The PDK used here is IHP SG13G2 with a modified .lib file: the timing, capacitance and power values were changed, while the .lef, .gds and wire RC files are unchanged. All results below are for the modified .lib, and differ from what the original PDK gives.

<file path="config.mk">
export PLATFORM = ihp-sg13g2
export DESIGN_NAME = pipeline_hazard_ctrl
export DESIGN_NICKNAME = d
export VERILOG_FILES = /design/src/rtl/pipeline_hazard_ctrl.sv
export SDC_FILE = /design/constraint.sdc
export NUM_CORES = 1
export LEC_CHECK = 0
export BUFFER_PORTS_ARGS = -buffer_cell sg13g2_buf_2
export CORE_UTILIZATION = 50
export CTS_BUF_LIST = sg13g2_buf_4
export DETAILED_ROUTE_END_ITERATION = 12
export LIB_FILES = /design/modified/sg13g2_stdcell_typ_1p20V_25C.lib
export PLACE_DENSITY = 0.89
export SYNTH_ARGS = -nofsm -noshare
export SYNTH_HDL_FRONTEND = slang
export SYNTH_SLANG_ARGS = --single-unit
</file>
<file path="constraint.sdc">
create_clock -name clk -period 1.3 [get_ports clk]
set_clock_uncertainty 0.1 [all_clocks]
set_input_delay 0.26 -clock clk [delete_from_list [all_inputs] [get_ports clk]]
set_output_delay 0.26 -clock clk [all_outputs]
set_load 0.05 [all_outputs]
</file>
<file path="src/rtl/pipeline_hazard_ctrl.sv">
// pipeline_hazard_ctrl
//   Central stall/flush controller for the 5-stage LC-3b pipeline.
//   It drives the load and flush strobes of the IF/ID, ID/EX, EX/MEM and
//   MEM/WB stage registers, and the PC load.
//
//   Ports
//     clk, reset_sig            : clock, synchronous active-high reset
//     id_rs/id_rt, id_uses_*    : source registers of the instruction in ID
//     ex_dr, ex_mem_read,
//     ex_regfile_we             : destination and type of the instruction in EX
//     branch_taken              : MEM stage resolved a taken control transfer
//     imem_resp                 : I-cache response valid
//     dmem_req, dmem_resp       : D-cache request and response
//     cnt_clr                   : clears the performance counters
//     pc_load, *_load           : PC and stage-register load strobes
//     if/id/ex_reset            : stage-register flush (takes effect with load)
//     stall_cnt/bubble_cnt/
//     flush_cnt                 : saturating performance counters
module pipeline_hazard_ctrl #(
    parameter int CNT_WIDTH = 16
) (
    input  logic                 clk,
    input  logic                 reset_sig,
    input  logic [2:0]           id_rs,
    input  logic [2:0]           id_rt,
    input  logic                 id_uses_rs,
    input  logic                 id_uses_rt,
    input  logic [2:0]           ex_dr,
    input  logic                 ex_mem_read,
    input  logic                 ex_regfile_we,
    input  logic                 branch_taken,
    input  logic                 imem_resp,
    input  logic                 dmem_req,
    input  logic                 dmem_resp,
    input  logic                 cnt_clr,
    output logic                 pc_load,
    output logic                 if_load,
    output logic                 id_load,
    output logic                 ex_load,
    output logic                 mem_load,
    output logic                 if_reset,
    output logic                 id_reset,
    output logic                 ex_reset,
    output logic [CNT_WIDTH-1:0] stall_cnt,
    output logic [CNT_WIDTH-1:0] bubble_cnt,
    output logic [CNT_WIDTH-1:0] flush_cnt
);

    typedef enum logic [1:0] {
        RUN        = 2'd0,
        MEM_STALL  = 2'd1,
        FLUSH_PEND = 2'd2
    } state_t;

    state_t state, state_nxt;

    logic mem_busy, hazard, flush_now, bubble_now;

    assign mem_busy = !imem_resp || (dmem_req && !dmem_resp);

    // R0 is an ordinary register on LC-3b, so no zero-register exclusion.
    assign hazard = ex_mem_read && ex_regfile_we &&
                    ((id_uses_rs && (id_rs == ex_dr)) ||
                     (id_uses_rt && (id_rt == ex_dr)));

    // A branch seen during a stall is remembered in FLUSH_PEND and
    // performed on the first cycle the memories are ready again.
    assign flush_now  = !mem_busy && (branch_taken || (state == FLUSH_PEND));
    assign bubble_now = hazard && !mem_busy && !flush_now;

    always_ff @(posedge clk) begin
        if (reset_sig) state <= RUN;
        else           state <= state_nxt;
    end

    always_comb begin
        state_nxt = state;
        case (state)
            RUN, MEM_STALL: begin
                if (mem_busy && branch_taken) state_nxt = FLUSH_PEND;
                else if (mem_busy)            state_nxt = MEM_STALL;
                else                          state_nxt = RUN;
            end
            FLUSH_PEND: begin
                if (!mem_busy) state_nxt = RUN;
            end
            default: state_nxt = RUN;
        endcase
    end

    always_comb begin
        pc_load  = 1'b1;
        if_load  = 1'b1;
        id_load  = 1'b1;
        ex_load  = 1'b1;
        mem_load = 1'b1;
        if_reset = 1'b0;
        id_reset = 1'b0;
        ex_reset = 1'b0;
        if (reset_sig) begin
            // Clear every stage register on the next edge; PC has its own reset.
            pc_load  = 1'b0;
            if_reset = 1'b1;
            id_reset = 1'b1;
            ex_reset = 1'b1;
        end else if (mem_busy) begin
            pc_load  = 1'b0;
            if_load  = 1'b0;
            id_load  = 1'b0;
            ex_load  = 1'b0;
            mem_load = 1'b0;
        end else if (flush_now) begin
            // MEM/WB loads normally: the branch itself retires.
            if_reset = 1'b1;
            id_reset = 1'b1;
            ex_reset = 1'b1;
        end else if (bubble_now) begin
            pc_load  = 1'b0;
            if_load  = 1'b0;
            id_reset = 1'b1;
        end
    end

    localparam logic [CNT_WIDTH-1:0] CNT_MAX = '1;

    always_ff @(posedge clk) begin
        if (reset_sig || cnt_clr) begin
            stall_cnt  <= '0;
            bubble_cnt <= '0;
            flush_cnt  <= '0;
        end else begin
            if (mem_busy   && stall_cnt  != CNT_MAX) stall_cnt  <= stall_cnt  + 1'b1;
            if (bubble_now && bubble_cnt != CNT_MAX) bubble_cnt <= bubble_cnt + 1'b1;
            if (flush_now  && flush_cnt  != CNT_MAX) flush_cnt  <= flush_cnt  + 1'b1;
        end
    end

endmodule

</file>
<file path="ihp-sg13g2_excerpts/config.mk">
# From ihp-sg13g2/config.mk (excerpt)
# A value set with ?= is a default, which the design's own settings replace.
export DONT_USE_CELLS += \
sg13g2_lgcp_1 \
sg13g2_sighold \
sg13g2_slgcp_1 \
sg13g2_dfrbp_2
export MIN_ROUTING_LAYER    ?= Metal2
export MAX_ROUTING_LAYER    ?= Metal5
</file>
<file path="ihp-sg13g2_excerpts/tech.lef">
# From ihp-sg13g2/lef/sg13g2_tech.lef (excerpt)
LAYER Metal1
  TYPE ROUTING ;
  DIRECTION HORIZONTAL ;
  PITCH 0.42 ;
  WIDTH 0.16 ;
END Metal1
LAYER Metal2
  TYPE ROUTING ;
  DIRECTION VERTICAL ;
  PITCH 0.48 ;
  WIDTH 0.20 ;
END Metal2
LAYER Metal3
  TYPE ROUTING ;
  DIRECTION HORIZONTAL ;
  PITCH 0.42 ;
  WIDTH 0.20 ;
END Metal3
LAYER Metal4
  TYPE ROUTING ;
  DIRECTION VERTICAL ;
  PITCH 0.48 ;
  WIDTH 0.20 ;
END Metal4
LAYER Metal5
  TYPE ROUTING ;
  DIRECTION HORIZONTAL ;
  PITCH 0.42 ;
  WIDTH 0.20 ;
END Metal5
# From ihp-sg13g2/lef/sg13g2_stdcell.lef (excerpt)
SITE CoreSite
  CLASS CORE ;
  SIZE 0.48 BY 3.78 ;
END CoreSite
</file>
<file path="ihp-sg13g2_excerpts/setRC.tcl">
# From ihp-sg13g2/setRC.tcl (excerpt)
# kohm/um and pF/um, for estimates until the routed wires are extracted.
set_layer_rc -layer Metal2 -resistance 2.53519E-03 -capacitance 1.69121E-04
set_layer_rc -layer Metal3 -resistance 1.54329E-03 -capacitance 1.82832E-04
set_layer_rc -layer Metal4 -resistance 6.31424E-04 -capacitance 1.66454E-04
set_layer_rc -layer Metal5 -resistance 6.84051E-04 -capacitance 8.57431E-05
set_wire_rc -signal -resistance 2.07259E-03 -capacitance 1.73072E-04
set_wire_rc -clock -resistance 2.48603E-03 -capacitance 1.44812E-04
</file>
<file path="ihp-sg13g2_excerpts/modified/cells.lib">
/* modified .lib: these are not the original PDK's values */
/* An excerpt, not the whole library; the values are the modified ones that the flow read. Cells:
   for some kinds of gate, the type with the most total area after synthesis (run 1). Some cells of
   the worst setup path after layout (run 1) are included. Some of that path's arcs have their delay
   table, with only the index points near the path's slews and loads. Of an arc's conditions, only
   those that set its delay on the path are kept. The other tables are samples, cut to their first
   index points. Everything else is left out. */
/* /design/modified/sg13g2_stdcell_typ_1p20V_25C.lib (modified) */
library (sg13g2_stdcell_typ_1p20V_25C) {
  delay_model : table_lookup;
  capacitive_load_unit (1,pf);
  leakage_power_unit : "1pW";
  time_unit : "1ns";
  voltage_unit : "1V";
  nom_voltage : 1.2;
  power_lut_template (POWER_7x7ds1) {
    variable_1 : input_transition_time;
    variable_2 : total_output_net_capacitance;
  }
  lu_table_template (TIMING_DELAY_7x7ds1) {
    variable_1 : input_net_transition;
    variable_2 : total_output_net_capacitance;
  }
  power_lut_template (passive_POWER_7x1ds1) {
    variable_1 : input_transition_time;
  }
  cell (sg13g2_a21oi_1) {
    area : 9.072;
    cell_leakage_power : 85.8578;
    pin (Y) {
      direction : "output";
      function : "!((A1*A2)+B1)";
    }
    pin (A1) {
      direction : "input";
      capacitance : 0.00259197;
    }
    pin (A2) {
      direction : "input";
      capacitance : 0.00262256;
    }
    pin (B1) {
      direction : "input";
      capacitance : 0.00247533;
    }
  }
  cell (sg13g2_a221oi_1) {
    area : 14.5152;
    pin (Y) {
      direction : "output";
      function : "!((A1*A2)+(B1*B2)+C1)";
      timing () {
        related_pin : "B1";
        timing_sense : negative_unate;
        timing_type : combinational;
        when : "(A1 * !A2 * B2 * !C1)";
        cell_rise (TIMING_DELAY_7x7ds1) {
          index_1 ("0.0186, 0.0966");
          index_2 ("0.001, 0.0234");
          values ( \
            "0.0925725, 0.287345", \
            "0.118442, 0.316171" \
          );
        }
      }
    }
    pin (A1) {
      direction : "input";
      capacitance : 0.00255123;
    }
    pin (A2) {
      direction : "input";
      capacitance : 0.00258212;
    }
    pin (B1) {
      direction : "input";
      capacitance : 0.0025151;
    }
    pin (B2) {
      direction : "input";
      capacitance : 0.00259771;
    }
    pin (C1) {
      direction : "input";
      capacitance : 0.00245607;
    }
  }
  cell (sg13g2_and2_1) {
    area : 9.072;
    cell_leakage_power : 105.96;
    pin (X) {
      direction : "output";
      function : "(A*B)";
      timing () {
        related_pin : "A";
        timing_sense : positive_unate;
        timing_type : combinational;
        cell_rise (TIMING_DELAY_7x7ds1) {
          index_1 ("0.0186, 0.0966, 0.174");
          index_2 ("0.001, 0.0234, 0.039");
          values ( \
            "0.0669605, 0.136433, 0.180573", \
            "0.0994721, 0.169927, 0.213991", \
            "0.120807, 0.192097, 0.236388" \
          );
        }
      }
    }
    pin (A) {
      direction : "input";
      capacitance : 0.00200862;
    }
    pin (B) {
      direction : "input";
      capacitance : 0.00200353;
    }
  }
  cell (sg13g2_buf_1) {
    area : 7.2576;
    cell_leakage_power : 69.4997;
    pin (X) {
      direction : "output";
      function : "A";
      timing () {
        related_pin : "A";
        timing_sense : positive_unate;
        timing_type : combinational;
        cell_fall (TIMING_DELAY_7x7ds1) {
          index_1 ("0.0186, 0.0966");
          index_2 ("0.001, 0.0234");
          values ( \
            "0.0458475, 0.0938652", \
            "0.0743687, 0.123658" \
          );
        }
      }
    }
    pin (A) {
      direction : "input";
      capacitance : 0.00194652;
    }
  }
  cell (sg13g2_dfrbpq_1) {
    area : 48.9888;
    cell_leakage_power : 265.468;
    pin (Q) {
      direction : "output";
      function : "IQ";
      timing () {
        related_pin : "CLK";
        timing_sense : non_unate;
        timing_type : rising_edge;
        cell_fall (TIMING_DELAY_7x7ds1) {
          index_1 ("0.0186, 0.0966");
          index_2 ("0.001, 0.0234");
          values ( \
            "0.152742, 0.207027", \
            "0.189975, 0.244384" \
          );
        }
      }
    }
    pin (CLK) {
      direction : "input";
      capacitance : 0.00210496;
      internal_power () {
        rise_power (passive_POWER_7x1ds1) {
          index_1 ("0.0186, 0.0966");
          values ( \
            "0.00972118, 0.00938124" \
          );
        }
      }
    }
    pin (D) {
      direction : "input";
      capacitance : 0.00107891;
    }
    pin (RESET_B) {
      direction : "input";
      capacitance : 0.00386586;
    }
    ff (IQ,IQN) {
      clear : "RESET_B'";
      clocked_on : "CLK";
      next_state : "D";
    }
  }
  cell (sg13g2_inv_1) {
    area : 5.4432;
    cell_leakage_power : 40.9521;
    pin (Y) {
      direction : "output";
      function : "!(A)";
      timing () {
        related_pin : "A";
        timing_sense : negative_unate;
        timing_type : combinational;
        cell_rise (TIMING_DELAY_7x7ds1) {
          index_1 ("0.0186, 0.0966");
          index_2 ("0.001, 0.0234");
          values ( \
            "0.0240607, 0.0993294", \
            "0.0466051, 0.149033" \
          );
        }
      }
    }
    pin (A) {
      direction : "input";
      capacitance : 0.00295347;
    }
  }
  cell (sg13g2_mux2_1) {
    area : 18.144;
    cell_leakage_power : 120.706;
    pin (X) {
      direction : "output";
      function : "(!S*A0)+(S*A1)";
      timing () {
        related_pin : "A0";
        timing_sense : positive_unate;
        timing_type : combinational;
        cell_rise (TIMING_DELAY_7x7ds1) {
          index_1 ("0.0186, 0.0966, 0.174");
          index_2 ("0.001, 0.0234");
          values ( \
            "0.093315, 0.176728", \
            "0.135262, 0.219067", \
            "0.163806, 0.248666" \
          );
        }
      }
    }
    pin (A0) {
      direction : "input";
      capacitance : 0.00297519;
    }
    pin (A1) {
      direction : "input";
      capacitance : 0.00308653;
    }
    pin (S) {
      direction : "input";
      capacitance : 0.00540383;
    }
  }
  cell (sg13g2_nand2b_1) {
    area : 9.072;
    pin (Y) {
      direction : "output";
      function : "!(!A_N*B)";
      timing () {
        related_pin : "A_N";
        timing_sense : positive_unate;
        timing_type : combinational;
        cell_fall (TIMING_DELAY_7x7ds1) {
          index_1 ("0.0186, 0.0966");
          index_2 ("0.001, 0.0234");
          values ( \
            "0.0726743, 0.184076", \
            "0.110035, 0.222125" \
          );
        }
      }
    }
    pin (A_N) {
      direction : "input";
      capacitance : 0.00181617;
    }
    pin (B) {
      direction : "input";
      capacitance : 0.00245055;
    }
  }
  cell (sg13g2_nand4_1) {
    area : 10.8864;
    cell_leakage_power : 41.2073;
    pin (Y) {
      direction : "output";
      function : "!(A*B*C*D)";
    }
    pin (A) {
      direction : "input";
      capacitance : 0.00232553;
    }
    pin (B) {
      direction : "input";
      capacitance : 0.00243838;
    }
    pin (C) {
      direction : "input";
      capacitance : 0.00245355;
    }
    pin (D) {
      direction : "input";
      capacitance : 0.00242947;
    }
  }
  cell (sg13g2_nor2_1) {
    area : 7.2576;
    cell_leakage_power : 56.388;
    pin (Y) {
      direction : "output";
      function : "!(A+B)";
      timing () {
        related_pin : "A";
        timing_sense : negative_unate;
        timing_type : combinational;
        cell_rise (TIMING_DELAY_7x7ds1) {
          index_1 ("0.0186, 0.0966");
          index_2 ("0.001, 0.0234");
          values ( \
            "0.04027, 0.166", \
            "0.0629862, 0.195878" \
          );
        }
      }
      internal_power () {
        related_pin : "B";
        rise_power (POWER_7x7ds1) {
          index_1 ("0.0186, 0.0966, 0.174");
          index_2 ("0.001, 0.0234");
          values ( \
            "0.00143851, 0.00170757", \
            "0.00138479, 0.00154445", \
            "0.00148402, 0.00153021" \
          );
        }
      }
    }
    pin (A) {
      direction : "input";
      capacitance : 0.00322312;
    }
    pin (B) {
      direction : "input";
      capacitance : 0.0030942;
    }
  }
  cell (sg13g2_o21ai_1) {
    area : 9.072;
    cell_leakage_power : 77.2504;
    pin (Y) {
      direction : "output";
      function : "!((A1+A2)*B1)";
      timing () {
        related_pin : "A1";
        timing_sense : negative_unate;
        timing_type : combinational;
        cell_rise (TIMING_DELAY_7x7ds1) {
          index_1 ("0.0186, 0.0966, 0.174");
          index_2 ("0.001, 0.0234");
          values ( \
            "0.0715204, 0.239281", \
            "0.102023, 0.273954", \
            "0.121856, 0.303629" \
          );
        }
      }
    }
    pin (A1) {
      direction : "input";
      capacitance : 0.00249495;
    }
    pin (A2) {
      direction : "input";
      capacitance : 0.00247204;
    }
    pin (B1) {
      direction : "input";
      capacitance : 0.00237513;
    }
  }
  cell (sg13g2_or2_2) {
    area : 10.8864;
    pin (X) {
      direction : "output";
      function : "(A+B)";
      timing () {
        related_pin : "A";
        timing_sense : positive_unate;
        timing_type : combinational;
        cell_rise (TIMING_DELAY_7x7ds1) {
          index_1 ("0.0186, 0.0966");
          index_2 ("0.001, 0.0468");
          values ( \
            "0.0885479, 0.183789", \
            "0.143802, 0.240065" \
          );
        }
      }
    }
    pin (A) {
      direction : "input";
      capacitance : 0.00272626;
    }
    pin (B) {
      direction : "input";
      capacitance : 0.00253483;
    }
  }
  cell (sg13g2_or3_1) {
    area : 12.7008;
    cell_leakage_power : 91.4423;
    pin (X) {
      direction : "output";
      function : "(A+B+C)";
    }
    pin (A) {
      direction : "input";
      capacitance : 0.0028796;
    }
    pin (B) {
      direction : "input";
      capacitance : 0.00280567;
    }
    pin (C) {
      direction : "input";
      capacitance : 0.00266742;
    }
  }
  cell (sg13g2_tiehi) {
    area : 7.2576;
    cell_leakage_power : 23.8071;
    pin (L_HI) {
      direction : "output";
      function : "1";
    }
  }
  cell (sg13g2_xnor2_1) {
    area : 14.5152;
    cell_leakage_power : 144.128;
    pin (Y) {
      direction : "output";
      function : "!(A^B)";
      timing () {
        related_pin : "A";
        timing_sense : non_unate;
        timing_type : combinational;
        cell_rise (TIMING_DELAY_7x7ds1) {
          index_1 ("0.0186, 0.0966");
          index_2 ("0.001, 0.0234, 0.039");
          values ( \
            "0.0815942, 0.279622, 0.414521", \
            "0.122907, 0.327875, 0.463319" \
          );
        }
      }
      internal_power () {
        related_pin : "B";
        rise_power (POWER_7x7ds1) {
          index_1 ("0.0186, 0.0966");
          index_2 ("0.001, 0.0234, 0.039");
          values ( \
            "0.00620463, 0.00617885, 0.00603808", \
            "0.00594163, 0.00606459, 0.00603471" \
          );
        }
      }
    }
    pin (A) {
      direction : "input";
      capacitance : 0.00545314;
    }
    pin (B) {
      direction : "input";
      capacitance : 0.00493566;
    }
  }
}
</file>
(results with the modified .lib)
Word-level counts from Yosys, hierarchy flattened
Index checks and enable logic that the tools add are counted.

word-level totals
  flip-flop bits (word level) = 50
  latch bits = 0
  bits in writable memories = 0
  bits in read-only memories = 0
  bits of input ports = 20
  output and inout port bits = 56
  logic and storage cells = 55
  memories = 0

cells by class
  add/sub/neg operators = 3
  multipliers = 0
  div/mod/pow operators = 0
  $lt $le $gt $ge = 0
  equality and inequality tests = 8
  shift-type cells = 0
  muxes and demuxes = 18
  bitwise logic cells = 0
  reduce and logical (&&, ||, !) cells = 22

operators with widths
  cell                                                                   number
  16-bit by 1-bit adder with 16-bit output, second input constant        3
  16-bit inequality test, second input constant                          3
  1-bit two-way mux                                                      15
  1-bit logical AND                                                      12
  3-bit equality test                                                    2
  1-bit zero test                                                        4
  1-bit logical OR                                                       4
  2-bit two-way mux                                                      2
  2-bit case mux with 2 select lines                                     1
  2-bit by 1-bit equality test with 1-bit output, second input constant  1
  2-bit equality test, second input constant                             1
  2-bit zero test                                                        1
  2-bit inequality test, second input constant                           1
  2-bit OR reduction                                                     1

Depth between registers and ports, before layout
Gate-level depths: netlist (run 1).

  depth in word-level cells = 11
  depth in mapped cells = 7
  gate-level depth less buffers = 5

Worst setup path after synthesis (run 1)
No wires, ideal clock.

  path type = input port to output port
  start point = in dmem_resp
  end point = out id_reset
  arrival time = 1.198 ns
  required time = 0.940 ns
  path slack = -0.258 ns
  stages = 5
  path buffers = 1
  path through = inv_1 -> a221oi_1 -> buf_4 -> or2_1 -> or2_1

on the way
  longest elaborated chain between the ends = 11
  elaborated cells on any way between the ends = 12
  classes of those cells = mux (4); reduce/logical (8)

RTL lines
  element                RTL line  source
  from (decl)            34        input logic dmem_resp,
  1-bit zero test (*)    59        assign mem_busy = !imem_resp || (dmem_req && !dmem_resp);
  1-bit logical AND (*)  59
  1-bit logical OR (*)   59
  1-bit zero test        -
  1-bit logical AND      68        assign flush_now = !mem_busy && (branch_taken || (state == FLUSH_PEND));
  1-bit zero test        69        assign bubble_now = hazard && !mem_busy && !flush_now;
  1-bit logical AND      69
  1-bit two-way mux      117       end else if (bubble_now) begin
  1-bit two-way mux      112       end else if (flush_now) begin
  1-bit two-way mux (*)  106       end else if (mem_busy) begin
  1-bit two-way mux (*)  100       if (reset_sig) begin
  to (decl)              42        output logic id_reset,

Every way passes the cells marked *; elsewhere a longest branch is shown, timed or not.

Final worst setup path (run 1)
  start point = reg state[0]
  end point = out id_reset

on the way
  longest elaborated chain between the ends = 9

RTL lines
  element                  RTL line  source
  from (decl)              55        state_t state, state_nxt;
  from (signal assigned)   73        else state <= state_nxt;
  2-bit equality test (*)  68
  1-bit logical OR (*)     68
  1-bit logical AND (*)    68
  1-bit zero test          69
  1-bit logical AND        69
  1-bit two-way mux        117
  1-bit two-way mux (*)    112
  1-bit two-way mux (*)    106
  1-bit two-way mux (*)    100

Marked as above.

Cells and area after synthesis (run 1), for the excerpt's cell types
cells by type
  library cell                   number  area of all instances (sq um)
  dfrbpq_1                       50      2,449.4
  nor2_1                         33      239.5
  xnor2_1                        16      232.2
  mux2_1                         11      199.6
  nand4_1                        17      185.1
  a21oi_1                        19      172.4
  and2_1                         17      154.2
  o21ai_1                        17      154.2
  inv_1                          25      136.1
  buf_1                          12      87.1
  or3_1                          6       76.2
  a221oi_1                       5       72.6
  nand2b_1                       2       18.1
  tiehi                          1       7.3
  types not in the excerpt (17)  94      967.1
  total                          325     5,151.1

Cell delays on the worst setup path of the routed design (run 1)
With extracted wires. A load is pins plus wire; the timer also models wire resistance, so a delay can differ from the table's value at that load.

start of the path
  path type = flip-flop to output port
  launch clock arrival = 0.1873 ns

arcs
  library cell  arc       edges         wire delay to the input (ns)  input transition (ns)  fanout  output load (pF)  arc delay (ns)  arrival at the output (ns)
  dfrbpq_1      CLK to Q  rise to fall  0.0000                        0.0401                 2       0.0072            0.1780          0.3652
  nand2b_1      A_N to Y  fall to fall  0.0001                        0.0308                 2       0.0084            0.1155          0.4807
  buf_1         A to X    fall to fall  0.0001                        0.0728                 1       0.0055            0.0754          0.5563
  a221oi_1      B1 to Y   fall to rise  0.0001                        0.0244                 2       0.0112            0.1836          0.7399
  or2_2         B to X    rise to rise  0.0002                        0.1950                 2       0.0116            0.2005          0.9406
  or2_2         A to X    rise to rise  0.0002                        0.0570                 1       0.0098            0.1341          1.0750
  buf_8         A to X    rise to rise  0.0001                        0.0493                 1       0.0550            0.0796          1.1547

end of the path
  arrival time = 1.1556 ns
  required time = 0.9400 ns
  path slack = -0.2156 ns

(results with the modified .lib)
==> impl_metrics.py, run 1 <==
metrics = {
    "outcome": {
        "status": "finished with violations",
        "violations": "negative setup slack",
    },
    "sta": {
        "hold_viol": 0,
        "timing.fmax_mhz": 660,
        "fin_crit_ns": 1.52,
        "worst_pin_slew_ns": 0.458,
        "max_slew_margin_pct": 81.7,
        "holdWs_ns": 0.216,
        "setup_ws_ns": -0.216,
        "setup_violations": 32,
        "rsz0062_at_grt": "yes",
        "min_period_over_period_pct": 117,
        "maxSlewViolCount": 0,
        "drv_fanout": 0,
    },
    "detailed_routing": {
        "wl_metal4_mm": 1.52,
        "wl_per_cell_um": 24.1,
        "vias": 3257,
        "via_per_inst": 5.92,
        "drt_pass1_iterations": 5,
        "top_layer": "Metal5",
        "dr.first_iter.drc_count": 325,
        "wl_metal3_mm": 4.43,
        "drc_errors": 0,
        "routed_wl_mm": 13.3,
        "drt-metal2-wl_mm": 7.31,
        "ant_nets": 0,
    },
    "setup_path": {
        "end_kind": "output pin",
        "path_class": "reg2out",
        "critPathRequiredTime_ns": 0.94,
        "start_kind": "flop",
        "arrival_ns": 1.16,
        "cp_max_fo": 2,
    },
    "floorplanning": {
        "io_pins": 76,
        "core_area_um2": 9910,
        "die_area_um2": 18600,
        "tapCellCount": 0,
        "num_rows": 26,
        "initial_core_util_pct": 52.0,
        "fp.dieH_um": 137,
        "fp.dieW_um": 137,
    },
    "power_and_ir_drop": {
        "power_leakage_nw": 102,
        "swShare_pct": 17.9,
        "ir_drop_mv": 4.70,
        "power_density_nw_per_um2": 349,
        "p_seq_share_pct": 70.1,
        "p_int_mw": 2.16,
        "p_comb_share_pct": 9.8,
        "p_switching_uw": 471,
        "p_clk_share_pct": 20.1,
    },
    "placement": {
        "dp_hpwl_mm": 8.78,
        "dp.cells": 493,
        "routabilityCongestion": 0.519,
        "io_buffer_count": 75,
    },
    "cts": {
        "clkSinkCount": 50,
        "cts_tree": "done",
        "clk_latency_ns": 0.19,
        "numCtsBuffers": 9,
        "cts_buffer_depth": 2,
        "htreeDepth": 3,
        "clkTransAtPathRegs_ns": 0.04,
        "cts-root-buf": "buf_4",
    },
    "global_routing": {
        "grt_pass1_vias": 2854,
        "grt-ovfl-total": 0,
        "gr-usage-all-layers_pct": 8.81,
        "antenna_found_initial": 0,
        "grt_pass1_wl_mm": 18.3,
        "grt_max_degree": 9,
    },
    "final_layout": {
        "final_cells": 550,
        "seq_area_um2": 2510,
        "diodes": 0,
        "multiInputGateArea_um2": 2640,
        "area_growth_pct": 46.5,
        "filler_cell_count": 403,
        "finalNetCount": 566,
        "drive_above_1_share_pct": 32.2,
    },
    "worst_hold_path": {
        "hold_path.class": "reg2reg",
    },
    "yosys": {
        "yosysWarnings": 1,
        "ys_ff_latch": 50,
        "ys_seq_area_share_pct": 47.6,
        "synthCells": 325,
        "synth.distinct_cells": 31,
        "avgSynthCellArea_um2": 15.8,
        "syn_area_um2": 5150,
    },
    "flow_run": {
        "maxCapViolCount": 0,
    },
}
==> cell usage after synthesis <==
cell type  number  area [um^2]
nand2_1        18          131
and3_1          7         88.9
and2_1         17          154
buf_2           1         9.07
inv_1          25          136
xor2_1          2         29.0
nor2b_1         6         54.4
mux2_1         11          200
or3_2           1         14.5
xnor2_1        16          232
and4_2          1         16.3
or3_1           6         76.2
nand2b_1        2         18.1
nand3b_1        2         25.4
buf_1          12         87.1
a21o_1          2         25.4
nor4_1         10          109
nor3_1         14          127
tiehi           1         7.26
nor2_1         33          240
nor3_2          1         16.3
a221oi_1        5         72.6
buf_4           2         29.0
and3_2          1         12.7
nand3_1        14          127
o21ai_1        17          154
and4_1          8          116
or2_1           4         36.3
nand4_1        17          185
dfrbpq_1       50         2450
a21oi_1        19          172
==> power by group through the flow <==
stage | registers [mW] | logic, mW | clock network, mW
floorplan | 1.87 | 0.104 | 0
global placement | 1.86 | 0.165 | 0
detailed placement | 1.87 | 0.171 | 0
CTS | 1.84 | 0.208 | 0.545
global route | 1.84 | 0.277 | 0.604
finish | 1.84 | 0.257 | 0.529
==> critical path: stages (launching register included) <==
cell and delay [ns]:
dfrbpq_1 0.18, nand2b_1 0.12, buf_1 0.08, a221oi_1 0.18
or2_2 0.20, or2_2 0.13, buf_8 0.08
==> final timing paths <==
check | startpoint | end | slack [ns] | depth (start not counted)
worst max-delay path | state[0]$_SDFFE_PP0P_ | id_reset | -0.22 | 6
worst min-delay path | flush_cnt[13]$_SDFFE_PP0P_ | flush_cnt[13]$_SDFFE_PP0P_ | 0.22 | 2
worst max register to register | state[0]$_SDFFE_PP0P_ | flush_cnt[2]$_SDFFE_PP0P_ | -0.12 | 9
worst min register to register | flush_cnt[13]$_SDFFE_PP0P_ | flush_cnt[13]$_SDFFE_PP0P_ | 0.22 | 2
==> layout by cell type (no fill, tap or decap), drive strengths merged <==
master / Yosys / final
nand3: 14 / 14
o21ai: 17 / 17
a21o: 2 / 2
and2: 17 / 17
nand4: 17 / 17
nor4: 10 / 10
nor2: 33 / 33
nor2b: 6 / 6
and3: 8 / 8
nand2: 18 / 18
inv: 25 / 31
mux2: 11 / 11
buf: 15 / 185
xnor2: 16 / 16
or3: 7 / 7
a221oi: 5 / 5
nand2b: 2 / 2
dfrbpq: 50 / 50
tiehi: 1 / 50
nor3: 15 / 15
a21oi: 19 / 19
nand3b: 2 / 2
xor2: 2 / 2
and4: 9 / 9
or2: 4 / 4
==> stage by stage <==
| stage | instance area [um^2] | TNS [ns] | util [%] | setup WS, ns | total power, mW |
|---|---|---|---|---|---|
| 2_1_floorplan | 5610 | -1.24 | - | -0.174 | 1.97 |
| 3_3_place_gp | 6600 | -2.32 | 66.6 | -0.140 | 2.03 |
| 3_5_place_dp | 6600 | -3.44 | 66.6 | -0.205 | 2.04 |
| 4_1_cts | 7130 | -0.478 | 72.0 | -0.0934 | 2.60 |
| 5_1_grt | 7550 | -4.82 | 76.2 | -0.272 | 2.72 |
| 6_report | 7550 | -2.49 | 76.2 | -0.216 | 2.63 |
==> sequential cells by signal, summed over array words and instances, names as in the netlist <==
| name | cells |
|---|---|
| stall_cnt | 16 |
| flush_cnt | 16 |
| bubble_cnt | 16 |
| state | 2 |
==> what timing repair did <==
item,4_1_cts,5_1_grt
resized for setup,23,46
hold buffers,0,0
hold endpoints to repair,0,0
endpoints found under the setup margin,15,45
setup buffers,23,24
pin swaps,13,35
==> area by class of cell <==
type / instances / area share (%)
Inverter: 25 / 1.80
Multi-Input combinational cell: 234 / 35.0
Timing Repair Buffer: 176 / 23.0
Sequential cell: 50 / 33.2
Clock inverter: 6 / 0.433
Tie cell: 50 / 4.81
Clock buffer: 9 / 1.73
==> cells by family (layout without fill, tap and decap cells) <==
family                    count (synthesis)  in the layout  synth area share [%]
AOI/OAI and AO/OA                        43             43                  8.24
xor gates and xnor gates                 18             18                  5.07
buffers and inverters                    40            216                  5.07
DFF                                      50             50                  47.6
muxes                                    11             11                  3.87
other                                     1             50                 0.141
and+or+nand+nor                         162            162                  30.0
==> metal layers <==
layer / global-route usage (%) / vias up
Metal1: - / 1572
Metal5: 0 / -
Metal2: 24.7 / 1457
Metal4: 1.24 / 6
Metal3: 11.0 / 222
Power figures use the tool's default switching activity.
==> inputs of run 2 (changes only) <==
CELL_PAD_IN_SITES_DETAIL_PLACEMENT = 1   (was unset)
CELL_PAD_IN_SITES_GLOBAL_PLACEMENT = 1   (was unset)
CORE_UTILIZATION = 39   (was 50)
(results with the modified .lib)
==> impl_metrics.py, run 2 (synthesis gave the netlist of run 1 again) <==
metrics = {
    "sta": {
        "fin_crit_ns": 1.65,
        "setup_ws_ns": -0.349,
        "tns_ns": -4.32,
        "min_period_over_period_pct": 127,
        "rsz0062_at_grt": "yes",
        "setup_violations": 32,
        "timing.fmax_mhz": 606,
        "hold_viol": 0,
        "max_slew_margin_pct": 85.0,
        "drv_fanout": 0,
        "worst_pin_slew_ns": 0.377,
        "maxSlewViolCount": 0,
    },
    "detailed_routing": {
        "drt_pass1_iterations": 4,
        "drt-metal2-wl_mm": 8.76,
        "ant_nets": 0,
        "vias": 3077,
        "via_per_inst": 5.42,
        "wl_metal3_mm": 5.07,
        "drc_errors": 0,
        "wl_metal4_um": 492,
        "routed_wl_mm": 14.3,
        "wl_per_cell_um": 25.2,
        "dr.first_iter.drc_count": 185,
    },
    "placement": {
        "dpl-instance-area_um2": 6670,
        "routabilityCongestion": 0.498,
        "io_buffer_count": 75,
        "dp.cells": 504,
        "dp_hpwl_mm": 9.93,
    },
    "cts": {
        "cts-root-buf": "buf_4",
        "clkSinkCount": 50,
        "htreeDepth": 3,
        "cts_tree": "done",
        "cts_hold_buf": 0,
        "clk_latency_ns": 0.20,
        "numCtsBuffers": 9,
        "clkTransAtPathRegs_ns": 0.04,
        "cts_buffer_depth": 2,
    },
    "power_and_ir_drop": {
        "power_density_nw_per_um2": 344,
        "p_clk_share_pct": 20.5,
        "p_switching_uw": 475,
        "p_seq_share_pct": 70.0,
        "p_int_mw": 2.16,
        "ir_drop_mv": 4.67,
        "p_comb_share_pct": 9.5,
        "swShare_pct": 18.0,
        "power_leakage_nw": 145,
    },
    "global_routing": {
        "grt_pass1_wl_mm": 22.0,
        "grt_max_degree": 9,
        "grt_pass1_vias": 3224,
        "antenna_found_initial": 0,
        "gr-usage-all-layers_pct": 8.74,
        "grt-ovfl-total": 0,
    },
    "final_layout": {
        "filler_cell_count": 937,
        "seq_area_um2": 2510,
        "layout_commonest_cell": "buf_2",
        "final_cells": 568,
        "multiInputGateArea_um2": 2610,
        "area_growth_pct": 48.7,
        "diodes": 0,
        "final_cell_mix": "buf_2 (90), buf_1 (88), tiehi (50)",
        "fin_area_um2": 7660,
        "largestRegisters": "bubble_cnt (16), flush_cnt (16), stall_cnt (16)",
        "finalNetCount": 583,
        "drive_above_1_share_pct": 32.2,
    },
    "floorplanning": {
        "io_pins": 76,
        "initial_core_util_pct": 39.8,
        "die_area_um2": 22500,
        "tapCellCount": 0,
        "fp.dieW_um": 150,
        "core_area_um2": 13000,
        "num_rows": 30,
        "fp.dieH_um": 150,
    },
    "setup_path": {
        "start_kind": "primary input",
        "end_kind": "output pin",
        "path_class": "in2out",
        "arrival_ns": 1.29,
        "critPathRequiredTime_ns": 0.94,
        "cp_max_fo": 2,
    },
    "worst_hold_path": {
        "hold_path.class": "in2reg",
    },
    "outcome": {
        "violations": "negative setup slack",
        "status": "finished with violations",
    },
    "flow_run": {
        "maxCapViolCount": 0,
    },
}
[run 2: cell type report]
class | instances | area share, %
clock buffer | 9 | 1.71
clock inverter | 7 | 0.498
inverter | 25 | 1.80
multi-input combinational | 234 | 34.1
sequential | 50 | 32.8
tie | 50 | 4.74
timing repair buffer | 193 | 24.4
[run 2: what timing repair did]
action / 4_1_cts / 5_1_grt
endpoints found under the setup margin: 21 / 53
setup buffers: 46 / 27
pin swaps: 23 / 36
resized for setup: 30 / 43
[run 2: layer usage]
metal | vias to the layer above | share of wire (%) | global-route usage [%]
Metal5 | - | 0 | 0
Metal2 | 1408 | 61 | 25.5
Metal4 | 0 | 3.4 | 0.371
Metal1 | 1609 | - | -
Metal3 | 60 | 35 | 10.8
[run 2: worst paths after layout]
kind	slack, ns	cells after the start	to	from
worst min-delay path	0.19	3	state[0]$_SDFFE_PP0P_	branch_taken
worst max-delay path	-0.35	9	if_load	ex_dr[2]
worst max register to register	-0.13	7	bubble_cnt[7]$_SDFFE_PP0P_	bubble_cnt[3]$_SDFFE_PP0P_
worst min register to register	0.21	2	stall_cnt[15]$_SDFFE_PP0P_	stall_cnt[15]$_SDFFE_PP0P_
[run 2: stage by stage]
stage	worst slack, ns	total power [mW]	hold WS (ns)	util (%)
after floorplan	-0.174	1.97	0.150	-
after global placement	-0.174	2.03	0.193	51.5
after detailed placement	-0.293	2.04	0.204	51.5
after CTS	-0.134	2.63	0.159	57.3
after global routing	-0.443	2.74	0.185	59.1
final	-0.349	2.63	0.191	59.1
[run 2: power groups by stage]
stage,Clock (mW),Sequential (mW),Combinational (mW)
after floorplan,0,1.87,0.104
after global placement,0,1.86,0.170
after detailed placement,0,1.87,0.176
after CTS,0.561,1.84,0.224
after global routing,0.620,1.84,0.276
final,0.539,1.84,0.251
[run 2: worst max-delay path, cell delays in order]
cell and delay, ns:
buf_2 0.06, xnor2_1 0.20, nand4_1 0.26, buf_1 0.11, and2_2 0.09, buf_2 0.07
nor2_2 0.05, o21ai_1 0.09, buf_4 0.11
==> inputs of run 3 (changes only) <==
MAX_ROUTING_LAYER = Metal4   (was unset)
REMOVE_ABC_BUFFERS = 1   (was unset)
(results with the modified .lib)
==> impl_metrics.py, run 3 (synthesis gave the netlist of run 1 again) <==
metrics = {
    "sta": {
        "fin_crit_ns": 1.47,
        "worst_pin_slew_ns": 0.221,
        "min_period_over_period_pct": 113,
        "hold_viol": 0,
        "timing.fmax_mhz": 679,
        "rsz0062_at_grt": "yes",
        "setup_ws_ns": -0.172,
        "max_slew_margin_pct": 91.2,
        "holdWs_ns": 0.177,
        "drv_fanout": 0,
        "setup_violations": 31,
        "maxSlewViolCount": 0,
    },
    "cts": {
        "cts_hold_buf": 0,
        "clk_latency_ns": 0.20,
        "cts_buffer_depth": 2,
        "numCtsBuffers": 9,
        "clkTransAtPathRegs_ns": 0.05,
        "cts-root-buf": "buf_4",
        "clkSinkCount": 50,
        "htreeDepth": 3,
        "cts_tree": "done",
    },
    "floorplanning": {
        "fp.dieH_um": 150,
        "tapCellCount": 0,
        "initial_core_util_pct": 39.8,
        "num_rows": 30,
        "die_area_um2": 22500,
        "io_pins": 76,
        "core_area_um2": 13000,
        "fp.dieW_um": 150,
    },
    "final_layout": {
        "largestRegisters": "bubble_cnt (16), flush_cnt (16), stall_cnt (16)",
        "final_cells": 560,
        "drive_above_1_share_pct": 28.6,
        "area_growth_pct": 47.6,
        "diodes": 0,
        "filler_cell_count": 892,
        "postLayoutCoreUtil_pct": 58.7,
        "finalNetCount": 576,
        "final_cell_mix": "buf_2 (92), buf_1 (74), tiehi (50)",
        "layout_commonest_cell": "buf_2",
    },
    "setup_path": {
        "arrival_ns": 1.11,
        "cp_max_fo": 2,
        "start_kind": "flop",
        "critPathRequiredTime_ns": 0.94,
        "end_kind": "output pin",
        "path_class": "reg2out",
    },
    "detailed_routing": {
        "vias": 3154,
        "drc_errors": 0,
        "drt_pass1_iterations": 4,
        "wl_per_cell_um": 26.9,
        "routed_wl_mm": 15.1,
        "via_per_inst": 5.63,
        "dr.first_iter.drc_count": 273,
        "ant_nets": 0,
    },
    "flow_run": {
        "maxCapViolCount": 0,
    },
    "placement": {
        "pre_cts_ws_ns": -0.223,
        "dp_hpwl_mm": 10.0,
        "io_buffer_count": 75,
        "dp.cells": 515,
        "routabilityCongestion": 0.753,
    },
    "global_routing": {
        "grt_max_degree": 9,
        "grt-ovfl-total": 0,
        "grt_pass1_wl_mm": 20.9,
        "grt_pass1_vias": 3055,
        "gr-usage-all-layers_pct": 11.4,
        "antenna_found_initial": 0,
    },
    "power_and_ir_drop": {
        "power_leakage_nw": 149,
        "power_density_nw_per_um2": 347,
        "ir_drop_mv": 6.13,
    },
    "outcome": {
        "status": "finished with violations",
        "violations": "negative setup slack",
    },
    "worst_hold_path": {
        "hold_path.class": "in2reg",
    },
}
==> run 3: final timing paths <==
path	start	endpoint	slack, ns	cells after the start
worst min register to register	stall_cnt[15]$_SDFFE_PP0P_	stall_cnt[15]$_SDFFE_PP0P_	0.21	2
worst min-delay path	branch_taken	state[0]$_SDFFE_PP0P_	0.18	3
worst max-delay path	state[0]$_SDFFE_PP0P_	id_reset	-0.17	5
worst max register to register	bubble_cnt[0]$_SDFFE_PP0P_	bubble_cnt[12]$_SDFFE_PP0P_	-0.12	8
==> run 3: timing repair <==
action / CTS / global route
pin swaps: 16 / 36
resized for setup: 33 / 54
setup buffers: 14 / 26
endpoints found under the setup margin: 25 / 52
==> run 3: cell type report <==
| class | count | area [um^2] | area share [%] |
|---|---|---|---|
| clock inverters | 6 | 32.7 | 0.430 |
| tie cells | 50 | 363 | 4.77 |
| repair buffers | 186 | 1830 | 24.1 |
| multi-input cells | 234 | 2650 | 34.9 |
| clock buffers | 9 | 131 | 1.72 |
| inverters | 25 | 136 | 1.79 |
| flip-flops and latches | 50 | 2460 | 32.3 |
==> run 3: per-layer routing <==
metal	vias up	wire length [um]	global-route usage, %
Metal2	1480	8890	23.0
Metal3	83	5740	11.3
Metal4	0	450	0
Metal1	1591	-	-
Metal5	-	0	-
==> run 3: power by group <==
part / internal, mW / total (mW) / switching [mW]
Combinational: 0.0965 / 0.252 / 0.155
Sequential: 1.84 / 1.84 / 0.00297
Clock: 0.216 / 0.547 / 0.332
==> run 3: per-stage QoR <==
step,instance area [um^2],TNS (ns),power [mW]
floorplan,5380,-9.67,1.96
global placement,6670,-2.96,2.03
detailed placement,6670,-4.58,2.04
CTS,7190,-0.626,2.61
global route,7600,-4.81,2.74
finish,7600,-1.99,2.64
==> run 3: worst max-delay path, cell delays in order, from the launching register on <==
cell	delay, ns
dfrbpq_2	0.19
nand2b_1	0.13
a221oi_1	0.19
or2_1	0.18
or2_1	0.13
buf_8	0.09
